## src/rtl/cordic_shift_pkg.sv

```systemverilog
`default_nettype none
// =====================================================================
// cordic_shift_pkg : shared CORDIC datapath defaults and encodings
// Rev 1.0
// =====================================================================
package cordic_shift_pkg;

    localparam int   CORDIC_WIDTH = 32;
    localparam int   CORDIC_SHW   = 5;

    localparam logic DIR_RIGHT    = 1'b0;
    localparam logic DIR_LEFT     = 1'b1;

endpackage : cordic_shift_pkg
`default_nettype wire

```

## src/rtl/cordic_shift_barrel_shifter.sv

```systemverilog
`default_nettype none
// =====================================================================
// barrel_shifter : combinational log-stage shifter, left / logical
//                  right / arithmetic right, stage k shifts by 2^k
// Rev 1.0
// =====================================================================
module barrel_shifter #(
    parameter int WIDTH = 32,
    parameter int SHW   = $clog2(WIDTH)
) (
    input  logic [WIDTH-1:0] data_i,
    input  logic [SHW-1:0]   shamt_i,
    input  logic             left_i,
    input  logic             arith_i,
    output logic [WIDTH-1:0] data_o
);

    logic [WIDTH-1:0] w_stage [0:SHW];
    logic             w_fill;

    // Sign fill only applies to right shifts; left shifts always zero-fill.
    assign w_fill     = arith_i & ~left_i & data_i[WIDTH-1];
    assign w_stage[0] = data_i;

    generate
        for (genvar k = 0; k < SHW; k++) begin : g_stage
            localparam int SH = 1 << k;
            logic [WIDTH-1:0] w_left;
            logic [WIDTH-1:0] w_right;

            assign w_left  = {w_stage[k][WIDTH-SH-1:0], {SH{1'b0}}};
            assign w_right = {{SH{w_fill}}, w_stage[k][WIDTH-1:SH]};

            assign w_stage[k+1] = !shamt_i[k] ? w_stage[k] :
                                  (left_i ? w_left : w_right);
        end
    endgenerate

    assign data_o = w_stage[SHW];

endmodule : barrel_shifter
`default_nettype wire

```

## src/rtl/cordic_shift.sv

```systemverilog
`default_nettype none
// =====================================================================
// cordic_shift : 1-bit combinational shift plus registered barrel
//                shift path for CORDIC x>>i / y>>i terms
// Rev 1.0
// =====================================================================
module cordic_shift
    import cordic_shift_pkg::*;
#(
    parameter int WIDTH = CORDIC_WIDTH,
    parameter int SHW   = CORDIC_SHW
) (
    input  logic             clk,
    input  logic             rst,
    input  logic [WIDTH-1:0] a,
    input  logic             rightleft,
    output logic [WIDTH-1:0] shifted,
    input  logic [SHW-1:0]   shamt,
    input  logic             arith,
    input  logic             in_valid,
    output logic [WIDTH-1:0] result_q,
    output logic             valid_q
);

    logic [WIDTH-1:0] w_barrel;
    logic [WIDTH-1:0] result_d;
    logic             valid_d;

    // Single-bit path stays pure wiring, independent of the registered path.
    assign shifted = (rightleft == DIR_RIGHT) ? {1'b0, a[WIDTH-1:1]}
                                              : {a[WIDTH-2:0], 1'b0};

    barrel_shifter #(
        .WIDTH (WIDTH),
        .SHW   (SHW)
    ) u_barrel (
        .data_i  (a),
        .shamt_i (shamt),
        .left_i  (rightleft == DIR_LEFT),
        .arith_i (arith),
        .data_o  (w_barrel)
    );

    always_comb begin
        result_d = result_q;
        valid_d  = 1'b0;
        if (in_valid) begin
            result_d = w_barrel;
            valid_d  = 1'b1;
        end
    end

    always_ff @(posedge clk) begin
        if (rst) begin
            result_q <= '0;
            valid_q  <= 1'b0;
        end else begin
            result_q <= result_d;
            valid_q  <= valid_d;
        end
    end

endmodule : cordic_shift
`default_nettype wire

```

## config.mk

```make
export PLATFORM = asap7
export DESIGN_NAME = cordic_shift
export DESIGN_NICKNAME = d
export VERILOG_FILES = /design/src/rtl/cordic_shift_pkg.sv /design/src/rtl/cordic_shift_barrel_shifter.sv /design/src/rtl/cordic_shift.sv
export SDC_FILE = /design/constraint.sdc
export NUM_CORES = 1
export LEC_CHECK = 0
export BUFFER_PORTS_ARGS = -buffer_cell BUFx3_ASAP7_75t_R
export CAP_MARGIN = 30
export CORE_MARGIN = 1
export CORE_UTILIZATION = 30
export CORNER = WC
export DETAILED_ROUTE_END_ITERATION = 6
export HOLD_SLACK_MARGIN = 3.0
export SKIP_CTS_REPAIR_TIMING = 1
export SYNTH_ARGS = -nofsm -noshare
export SYNTH_HDL_FRONTEND = slang
export SYNTH_SLANG_ARGS = --single-unit
```

## constraint.sdc

```tcl
# times in ps, capacitances in fF
create_clock -name clk -period 879 [get_ports clk]
set_input_delay 43.95 -clock clk [delete_from_list [all_inputs] [get_ports clk]]
set_output_delay 43.95 -clock clk [all_outputs]
set_load 1 [all_outputs]
```

==> impl_summary.log, run 1 <==
[metrics] half-perimeter wire length of the detailed placement result: 2.00 mm
[metrics] highest clock rate: 1670 MHz
[metrics] setup total negative slack: 0 ps
[metrics] Critical Path RT: 955 ps
[metrics] power per unit of standard cell area: about 1700 nW/um^2
[metrics] FF-to-FF setup slack: 647 ps
[metrics] final worst slack: ~280 ps
[metrics] via count: 8253
[metrics] run status: finished, final reports clean
[metrics] global placement routability congestion: approximately 0.62
[metrics] post-CTS clock slew at the launch and capture registers of the worst setup and hold paths: 31 ps
[metrics] initial cell density of the core: a little under a third
[metrics] insertion delay of the later-clocked pin in the worst-skew pair: 79 ps
[metrics] maxcap violations: 0
[metrics] Detailed Route WL: 2.65 mm
[metrics] post-route ant nets: 0
[metrics] cell count of the worst reg-to-reg path: 4
[metrics] CTS sink count: 33
[metrics] cell chain of the critical path: BUFx3, INVx3, BUFx3, OA211x2, OA21x2, OA33x2, OA211x2, AO21x1, OA222x2, AND2x2
[metrics] worst flop-to-flop path startpoint: result_q[23]
[metrics] largest net degree at the start of global routing: 69
[metrics] Ys Warns: 1
[metrics] Clock Skews: 0 ps
[metrics] first-pass GRT wire length: 3.90 mm
[metrics] TritonCTS clock tree: built
[metrics] # DRC: 0
[metrics] diodes inserted: 0
[metrics] Slew @ Worst Pin: around 260 ps
[metrics] start point of the worst hold path: rst
[metrics] count of cells along the worst hold path: 3
[metrics] total global-route track usage: under 10%
[metrics] worst-path fanout max: 63
[metrics] Max-slew headroom: 18.3%
[metrics] Crit. Startpoint: shamt[0]
[metrics] crit path capture type: register
[metrics] die height: about 19 um
[metrics] detailed-router iteration count before antenna repair: 5
[metrics] mapped cell area: 83.9 um^2
[metrics] worst min-delay path class: input port to register
[metrics] core region area: 275 um^2
[metrics] Initial DRC Count: approximately 360
[metrics] CTS buffer count: 5
[metrics] total leakage power: 1050 nW
[metrics] post-synthesis register bit count: 33
[metrics] top-level port count: 107
[metrics] Net Count, Synth: 822
[metrics] class of the most critical setup path: input port to register
[metrics] Netlist cell types: 41
[metrics] worst reg2reg path endpoint: result_q[23]
[metrics] fraction of layout instances using a drive strength above 1: 53.0%
[metrics] setup repair after global routing missed its margin: no
[metrics] Via-to-Cell Ratio: 8.76
[metrics] crit path max-delay cell type: BUFx3_ASAP7_75t_R
[metrics] max-slew violation count: 0
[metrics] H-tree Lvls: 2
[metrics] mean instance size in the synthesized netlist: 0.108 um^2
[metrics] buffer cell driving the clock tree root: BUFx4_ASAP7_75t_R
[metrics] area leader, netlist: OA211x2_ASAP7_75t_R
[metrics] width of the chip: 18.7 um
[metrics] final-report setup violation count: 0
[metrics] Worst IR Drop VDD: 1290 uV
[metrics] top cells by area, synth: OA211x2_ASAP7_75t_R, DFFHQNx1_ASAP7_75t_R, AO21x1_ASAP7_75t_R
[metrics] endpoints failing hold: 0
[metrics] total grt overflow: 0
[metrics] share of the synthesized area in the top cell type: 14.2%
[metrics] placement-stage worst setup slack: 212 ps
[metrics] worst path arrival time: 676 ps
[metrics] Worst Hold Endpoint: result_q[22]
[metrics] Buffers & Inverters on Critical Path: 3
[metrics] number of buffers on the longest clock path: 2
[metrics] number of I/O port buffers: 106
[metrics] per-cell routed wire length: ~2.8 um
[metrics] Min Hold Slack: 17.0 ps
[metrics] sequential area share after synthesis: around 11%
[metrics] shortest clock period the worst path allows after layout: 600 ps
[metrics] row count: 61
[metrics] startpoint class of the critical path: input port
[metrics] relative area change from synthesis to final layout: 9.35%
[metrics] vias in the first global route: 6703
[metrics] worst stage delay on the critical path: roughly 95 ps
[metrics] post-synthesis cell count: 780
[metrics] net count reported at finish: 861
[metrics] Top Family by Delay on Critical Path: compound AO/OA/AOI/OAI gates
[metrics] final period utilization: 68.3%
[metrics] die area: 351 um^2
worst min-delay path, stage by stage:
cell                 delay, ps
BUFx2_ASAP7_75t_R           19
BUFx3_ASAP7_75t_R           36
AOI21x1_ASAP7_75t_R         17
per-layer routing:
metal | vias up | wire length [um] | share of wire [%] | GRT usage [%]
M7 | - | 0 | 0 | 0
M1 | 3003 | - | - | -
M4 | 34 | 397 | 15 | 2.58
M3 | 707 | 1100 | 41 | 14.6
M2 | 4509 | 1110 | 42 | 24.5
M5 | 0 | 43 | 1.6 | 1.14
M6 | 0 | 0 | 0 | 0
cells in the mapped netlist, drive strengths merged:
cell type	number
OA211	102
AO31	2
BUF	87
NOR2	23
INV	55
AO211	8
NAND3	5
OA22	10
OR5	1
OR4	6
OR3	42
AO22	4
AOI211	10
AND2	61
AO21	89
AND5	1
NAND2	21
OA222	1
AND3	22
AOI22	2
AO221	19
NOR3	3
DFFHQN	33
OA33	6
AOI221	5
AO222	3
OA221	1
OA31	1
AOI21	16
AND4	12
AO32	12
OR2	45
OA21	59
AO33	2
OAI21	9
OAI22	2
where the power goes:
part	switching [W]	internal [W]	leakage [nW]
registers	0.00000125	0.0000383	91.3
clock network	0.0000120	0.0000109	12.1
logic	0.0000464	0.0000465	951
registers in the layout, summed over array words and instances (netlist names):
name	count
result_q	32
valid_q	1
logic make-up (layout without fill, tap and decap cells):
kind of cell | Yosys count | after routing | share of synthesized area [%]
buffers and inverters | 142 | 182 | 11.1
flip-flops | 33 | 33 | 11.5
AO/OA/AOI/OAI | 363 | 363 | 51.1
AND/OR/NAND/NOR | 242 | 242 | 26.3
layout by cell type (no fill, tap or decap), types with 2 or more instances in the layout:
cell type | netlist | layout
OA33x2_ASAP7_75t_R | 6 | 6
AO22x1_ASAP7_75t_R | 4 | 4
NAND2x1_ASAP7_75t_R | 21 | 21
AO211x2_ASAP7_75t_R | 8 | 8
NOR3x1_ASAP7_75t_R | 3 | 3
OA22x2_ASAP7_75t_R | 10 | 10
AOI22x1_ASAP7_75t_R | 2 | 2
AO31x2_ASAP7_75t_R | 2 | 2
DFFHQNx1_ASAP7_75t_R | 33 | 33
AO21x2_ASAP7_75t_R | 5 | 5
AOI211x1_ASAP7_75t_R | 10 | 10
OR2x2_ASAP7_75t_R | 45 | 45
AOI21x1_ASAP7_75t_R | 16 | 16
AO221x1_ASAP7_75t_R | 19 | 19
BUFx2_ASAP7_75t_R | 68 | 9
BUFx4_ASAP7_75t_R | 0 | 5
OR3x1_ASAP7_75t_R | 42 | 42
AO222x2_ASAP7_75t_R | 3 | 3
OR4x1_ASAP7_75t_R | 6 | 6
OAI21x1_ASAP7_75t_R | 9 | 9
AO32x1_ASAP7_75t_R | 12 | 12
NAND3x1_ASAP7_75t_R | 5 | 5
AO21x1_ASAP7_75t_R | 84 | 84
INVx1_ASAP7_75t_R | 53 | 53
OA21x2_ASAP7_75t_R | 59 | 59
BUFx3_ASAP7_75t_R | 16 | 109
AND4x1_ASAP7_75t_R | 12 | 12
AO33x2_ASAP7_75t_R | 2 | 2
NOR2x1_ASAP7_75t_R | 23 | 23
OAI22x1_ASAP7_75t_R | 2 | 2
OA211x2_ASAP7_75t_R | 102 | 102
AND2x2_ASAP7_75t_R | 61 | 61
AND3x1_ASAP7_75t_R | 22 | 22
INVx3_ASAP7_75t_R | 0 | 2
AOI221x1_ASAP7_75t_R | 5 | 5
cell type report:
class | instances | area [um^2]
Multi-Input combinational cell | 605 | 64.9
Clock inverter | 1 | 0.0729
Timing Repair Buffer | 119 | 10.4
Inverter | 55 | 2.48
Tap cell | 122 | 3.56
Sequential cell | 33 | 9.62
Fill cell | 1390 | 183
Clock buffer | 7 | 0.700
worst max-delay path by stage:
stage                    to  slack [ps]  cells past startpoint
3_5_place_dp   result_q[23]         212                     10
5_1_grt        result_q[12]         269                     10
4_1_cts        result_q[12]         300                     10
6_report       result_q[23]         279                     10
3_3_place_gp   result_q[23]         217                     10
2_1_floorplan  result_q[27]         387                     11
per-stage QoR:
| step | instances | util (%) | power, W | cell area, um^2 |
|---|---|---|---|---|
| 3_5_place_dp | 933 | 33.1 | 0.000134 | 90.9 |
| 6_report | 942 | 33.4 | 0.000156 | 91.7 |
| 2_1_floorplan | 780 | - | 0.000113 | 83.9 |
| 4_1_cts | 941 | 33.4 | 0.000156 | 91.7 |
| 3_3_place_gp | 933 | 33.1 | 0.000134 | 90.9 |
| 5_1_grt | 942 | 33.4 | 0.000162 | 91.7 |
Power figures use the tool's default switching activity.
==> run 2: changes to the inputs <==
==> constraint.sdc (replaced) <==
# times in ps, capacitances in fF
create_clock -name clk -period 615 [get_ports clk]
set_input_delay 30.75 -clock clk [delete_from_list [all_inputs] [get_ports clk]]
set_output_delay 30.75 -clock clk [all_outputs]
set_load 1 [all_outputs]
==> impl_summary.log, run 2 (same netlist as run 1, synthesis figures left out) <==
[metrics] die area: 351 um^2 (unchanged)
[metrics] most frequent standard cell in the layout excluding fill and tap cells: BUFx3_ASAP7_75t_R
[metrics] M4 WL post-DR: 386 um (-2.8%)
[metrics] top flop regs: result_q x32, valid_q x1
[metrics] setup repair after global routing missed its margin: no
[metrics] relative contribution of sequential cells to total power: 25.5% (about the same)
[metrics] TritonCTS clock tree: built
[metrics] maxcap violations: 0 (unchanged)
[metrics] H-tree Lvls: 2 (unchanged)
[metrics] worst min-delay path class: input port to register
[metrics] CTS sink count: 33 (unchanged)
[metrics] CTS buffer count: 5 (unchanged)
[metrics] number of buffers on the longest clock path: 2 (unchanged)
[metrics] half-perimeter wire length of the detailed placement result: 2.07 mm (+3.4%)
[metrics] width of the chip: 18.7 um (unchanged)
[metrics] global placement routability congestion: 0.632 (+2.6%)
[metrics] largest register by flop count: result_q
[metrics] setup total negative slack: 0 ps (unchanged)
[metrics] number of I/O port buffers: 106 (unchanged)
[metrics] crit path capture type: register
[metrics] total power after layout: 0.000223 W (+42%)
[metrics] top-level port count: 107 (unchanged)
[metrics] core region area: 275 um^2 (unchanged)
[metrics] # DRC: 0 (unchanged)
[metrics] Clock Skews: 0 ps (unchanged)
[metrics] max-slew violation count: 0 (unchanged)
[metrics] number of flip-flops under the largest register name: 32 (unchanged)
[metrics] final-report setup violation count: 0 (unchanged)
[metrics] worst-path fanout max: 33 (-48%)
[metrics] insertion delay of the later-clocked pin in the worst-skew pair: 78 ps (about the same)
[metrics] post-CTS clock slew at the launch and capture registers of the worst setup and hold paths: 30 ps (about the same)
[metrics] vias in the first global route: 6943 (+3.6%)
[metrics] detailed-router iteration count before antenna repair: 4 (-1)
[metrics] Via-to-Cell Ratio: 8.75 (-0.14%)
[metrics] highest clock rate: 2120 MHz
[metrics] endpoints failing hold: 0 (unchanged)
[metrics] row count: 61 (unchanged)
[metrics] routed length on M2: 1.11 mm (about the same)
[metrics] total leakage power: 1070 nW (+1.9%)
[metrics] switching power as a share of total power: 37.9% (-0.18 points)
[metrics] top library cells by usage in the layout, fill and taps aside: BUFx3_ASAP7_75t_R, OA211x2_ASAP7_75t_R, AO21x1_ASAP7_75t_R
[metrics] startpoint class of the critical path: input port
[metrics] Critical Path RT: 689 ps (-266 ps)
[metrics] placement-stage worst setup slack: 71.5 ps (-140 ps)
[metrics] relative contribution of the clock network to total power: 13.9% (-0.7 points)
[metrics] Max-slew headroom: 29.6% (+11 points)
[metrics] final worst slack: 144 ps (-136 ps)
[metrics] Initial DRC Count: 343 (-3.4%)
[metrics] Slew @ Worst Pin: 225 ps (-36.0 ps)
[metrics] M3 layer wire length in the routed design: 1.13 mm (+3.3%)
[metrics] class of the most critical setup path: input port to register
[metrics] worst path arrival time: 545 ps (-131 ps)
[metrics] net count reported at finish: 872 (+1.3%)
[metrics] largest net degree at the start of global routing: 60 (-13%)
[metrics] filler instances: 1356 (-2.4%)
[metrics] total non-filler cell area in the finished layout: 92.9 um^2 (+1.2%)
[metrics] die height: 18.7 um (unchanged)
[metrics] total grt overflow: 0 (unchanged)
[metrics] first-pass GRT wire length: 3.98 mm (+2.1%)
[metrics] Placement Cell Area: 92.1 um^2 (+1.3%)
[metrics] initial cell density of the core: 30.5% (unchanged)
[metrics] shortest clock period the worst path allows after layout: roughly 470 ps
[metrics] post-route ant nets: 0 (unchanged)
[metrics] Worst IR Drop VDD: 1680 uV (+30%)
[metrics] per-cell routed wire length: 2.81 um (+0.11%)
[metrics] power per unit of standard cell area: 2400 nW/um^2 (+41%)
[metrics] internal power of the cells: 0.000137 W (+43%)
[metrics] relative area change from synthesis to final layout: 10.7%
[metrics] fraction of layout instances using a drive strength above 1: 53.6% (+0.57 points)
[metrics] final period utilization: 76.7%
[metrics] via count: 8329 (+0.92%)
[metrics] combinational share of power: 60.6% (+0.6 points)
[metrics] buffer cell driving the clock tree root: BUFx4_ASAP7_75t_R
[metrics] run status: finished, final reports clean
[metrics] switching power of the nets: 0.0000845 W (+42%)
[metrics] Detailed Route WL: 2.68 mm (+1.2%)
[metrics] total global-route track usage: 8.88% (+0.17 points)
[metrics] diodes inserted: 0 (unchanged)
==> run 2: final cells by class <==
cell class | instances | area, um^2 | share of cell area, %
sequential | 33 | 9.62 | 10.4
timing repair buffer | 130 | 11.6 | 12.5
tap | 122 | 3.56 | 3.83
inverter | 55 | 2.48 | 2.67
clock buffer | 7 | 0.700 | 0.754
multi-input combinational | 605 | 64.9 | 69.9
==> run 2: through the flow <==
| step | hold slack [ps] | cells | util, % |
|---|---|---|---|
| CTS | -19.5 | 951 | 33.8 |
| detailed placement | 69.0 | 944 | 33.5 |
| global route | 2.68 | 952 | 33.8 |
| finish | 3.88 | 952 | 33.8 |
| global placement | 68.4 | 944 | 33.5 |
| floorplan | 47.8 | 780 | - |
==> run 2: worst paths after layout <==
path                              startpoint           end  slack (ps)  depth (start not counted)
worst max-delay path                shamt[0]  result_q[21]         144                         10
worst min-delay path                     rst  result_q[22]           4                          3
worst max register to register  result_q[23]  result_q[23]         380                          4
worst min register to register  result_q[15]  result_q[15]          89                          1
==> run 2: critical path: stages <==
cell and delay, ps:
BUFx3_ASAP7_75t_R 42, BUFx6f_ASAP7_75t_R 54, OR2x2_ASAP7_75t_R 49, OA211x2_ASAP7_75t_R 53
OR3x1_ASAP7_75t_R 55, AND2x2_ASAP7_75t_R 48, AO222x2_ASAP7_75t_R 68, OA22x2_ASAP7_75t_R 44
OA211x2_ASAP7_75t_R 50, OA21x2_ASAP7_75t_R 38
==> run 2: power by group through the flow <==
| stage | combinational [W] | clock, W | sequential (W) |
|---|---|---|---|
| 2_1_floorplan | 0.000103 | 0 | 0.0000583 |
| 3_3_place_gp | 0.000133 | 0 | 0.0000586 |
| 3_5_place_dp | 0.000133 | 0 | 0.0000585 |
| 4_1_cts | 0.000134 | 0.0000311 | 0.0000568 |
| 5_1_grt | 0.000140 | 0.0000328 | 0.0000570 |
| 6_report | 0.000135 | 0.0000309 | 0.0000568 |
==> run 2: routing by layer <==
layer	vias to the layer above	part of all wire [%]	GRT usage, %
M4	46	14	3.27
M2	4484	41	23.7
M5	0	1.8	1.36
M7	-	0	0
M1	3024	-	-
M3	775	42	15.3
M6	0	0	0
==> run 3: changes to the inputs <==
==> constraint.sdc (replaced) <==
# times in ps, capacitances in fF
create_clock -name clk -period 390 [get_ports clk]
set_input_delay 19.5 -clock clk [delete_from_list [all_inputs] [get_ports clk]]
set_output_delay 19.5 -clock clk [all_outputs]
set_load 1 [all_outputs]
==> impl_summary.log, run 3 (same netlist as run 1, synthesis figures left out) <==
[metrics] worst-path fanout max: 7 (-79%)
[metrics] number of I/O port buffers: 106 (unchanged)
[metrics] Slew @ Worst Pin: 107 ps (-118 ps)
[metrics] core region area: 275 um^2 (unchanged)
[metrics] non-filler cells, final: 1139 (+20%)
[metrics] first-pass GRT wire length: 4.22 mm (+5.8%)
[metrics] Via-to-Cell Ratio: 7.93 (-9.4%)
[metrics] run status: complete, but fails checks
[metrics] buffer cell driving the clock tree root: BUFx4_ASAP7_75t_R
[metrics] detailed-router iteration count before antenna repair: 5 (+1)
[metrics] per-cell routed wire length: 2.47 um (-12%)
[metrics] violations in the final reports: negative setup slack
[metrics] Initial DRC Count: 235 (-31%)
[metrics] diodes inserted: 0 (unchanged)
[metrics] final worst slack: -4.27 ps (-148 ps)
[metrics] vias in the first global route: 7624 (+9.8%)
[metrics] fraction of layout instances using a drive strength above 1: 62.3% (+8.7 points)
[metrics] relative area change from synthesis to final layout: 30.5%
[metrics] TritonCTS clock tree: built
[metrics] width of the chip: 18.7 um (unchanged)
[metrics] row count: 61 (unchanged)
[metrics] final-report setup violation count: 2 (+2)
[metrics] final period utilization: 101%
[metrics] initial cell density of the core: 30.5% (unchanged)
[metrics] H-tree Lvls: 2 (unchanged)
[metrics] endpoints failing hold: 0 (unchanged)
[metrics] total leakage power: 1350 nW (+26%)
[metrics] max-slew violation count: 0 (unchanged)
[metrics] top-level port count: 107 (unchanged)
[metrics] utilization after layout: 39.8% (+6.1 points)
[metrics] Min Hold Slack: 12.3 ps (+8.40 ps)
[metrics] worst path arrival time: 470 ps (-76 ps)
[metrics] Clock Skews: 0 ps (unchanged)
[metrics] global placement routability congestion: 0.605 (-4.3%)
[metrics] Critical Path RT: 466 ps (-223 ps)
[metrics] Detailed Route WL: 2.82 mm (+5.2%)
[metrics] # DRC: 0 (unchanged)
[metrics] largest net degree at the start of global routing: 34 (-43%)
[metrics] crit path capture type: register
[metrics] Max-slew headroom: 66.5% (+37 points)
[metrics] shortest clock period the worst path allows after layout: 394 ps
[metrics] class of the most critical setup path: input port to register
[metrics] CTS buffer count: 5 (unchanged)
[metrics] placement-stage worst setup slack: -99.3 ps (-171 ps)
[metrics] highest clock rate: about 2500 MHz
[metrics] most frequent standard cell in the layout excluding fill and tap cells: BUFx2_ASAP7_75t_R
[metrics] setup repair after global routing missed its margin: yes
[metrics] power per unit of standard cell area: 3580 nW/um^2 (+49%)
[metrics] worst min-delay path class: input port to register
[metrics] via count: 9033 (+8.5%)
[metrics] insertion delay of the later-clocked pin in the worst-skew pair: 80 ps (+2 ps)
[metrics] die area: 351 um^2 (unchanged)
[metrics] number of buffers on the longest clock path: 2 (unchanged)
[metrics] maxcap violations: 0 (unchanged)
[metrics] CTS sink count: 33 (unchanged)
[metrics] half-perimeter wire length of the detailed placement result: 2.30 mm (+11%)
[metrics] Worst IR Drop VDD: 3020 uV (+80%)
[metrics] largest register by flop count: result_q
[metrics] die height: 18.7 um (unchanged)
[metrics] setup total negative slack: -5.23 ps (-5.23 ps)
[metrics] startpoint class of the critical path: input port
[metrics] total grt overflow: 0 (unchanged)
[metrics] post-CTS clock slew at the launch and capture registers of the worst setup and hold paths: 32 ps (+2 ps)
[metrics] Cell Count Post-Placement: 1124 (+19%)
[metrics] post-route ant nets: 0 (unchanged)
[metrics] top flop regs: result_q x32, valid_q x1
[metrics] top library cells by usage in the layout, fill and taps aside: BUFx2_ASAP7_75t_R, BUFx3_ASAP7_75t_R, OA211x2_ASAP7_75t_R
[metrics] number of flip-flops under the largest register name: 32 (unchanged)
[metrics] total global-route track usage: 9.31% (+0.43 points)
[metrics] net count reported at finish: 1058 (+21%)
run 3: per-stage QoR:
step	cell area [um^2]	total power (W)
floorplan	84.7	0.000257
global placement	107	0.000336
detailed placement	107	0.000337
CTS	108	0.000386
global route	110	0.000405
finish	110	0.000392
run 3: where the power goes:
part | leakage [nW] | total, W | switching [W] | internal (W)
combinational | 1250 | 0.000251 | 0.000114 | 0.000136
clock | 12.1 | 0.0000514 | 0.0000269 | 0.0000245
sequential | 91.3 | 0.0000895 | 0.00000295 | 0.0000864
run 3: cell type report:
| type | instances | area [um^2] |
|---|---|---|
| Clock inverter | 1 | 0.0729 |
| Timing Repair Buffer | 316 | 28.0 |
| Fill cell | 1429 | 165 |
| Sequential cell | 33 | 9.62 |
| Inverter | 55 | 2.49 |
| Tap cell | 122 | 3.56 |
| Clock buffer | 7 | 0.700 |
| Multi-Input combinational cell | 605 | 65.1 |
run 3: path summary, 6_finish.rpt:
path,from,end,slack (ps),depth (start not counted)
hold / removal,in_valid,result_q[17],12,4
hold reg to reg,result_q[1],result_q[1],89,1
setup reg to reg,result_q[23],result_q[23],159,4
setup / recovery,shamt[0],result_q[10],-4,10
run 3: per-layer routing:
layer | global-route usage, % | wire length (um)
M4 | 2.29 | 350
M6 | 0 | 0
M2 | 25.1 | 1190
M7 | 0 | 0
M5 | 1.26 | 44
M3 | 16.8 | 1230
run 3: worst max-delay path, cell delays in order:
cell	delay, ps
BUFx12f_ASAP7_75t_R	23
BUFx12f_ASAP7_75t_R	26
OR2x2_ASAP7_75t_R	39
OA211x2_ASAP7_75t_R	57
OR3x1_ASAP7_75t_R	66
AO32x1_ASAP7_75t_R	56
AO21x1_ASAP7_75t_R	44
AO21x1_ASAP7_75t_R	39
AO221x1_ASAP7_75t_R	45
OA211x2_ASAP7_75t_R	53
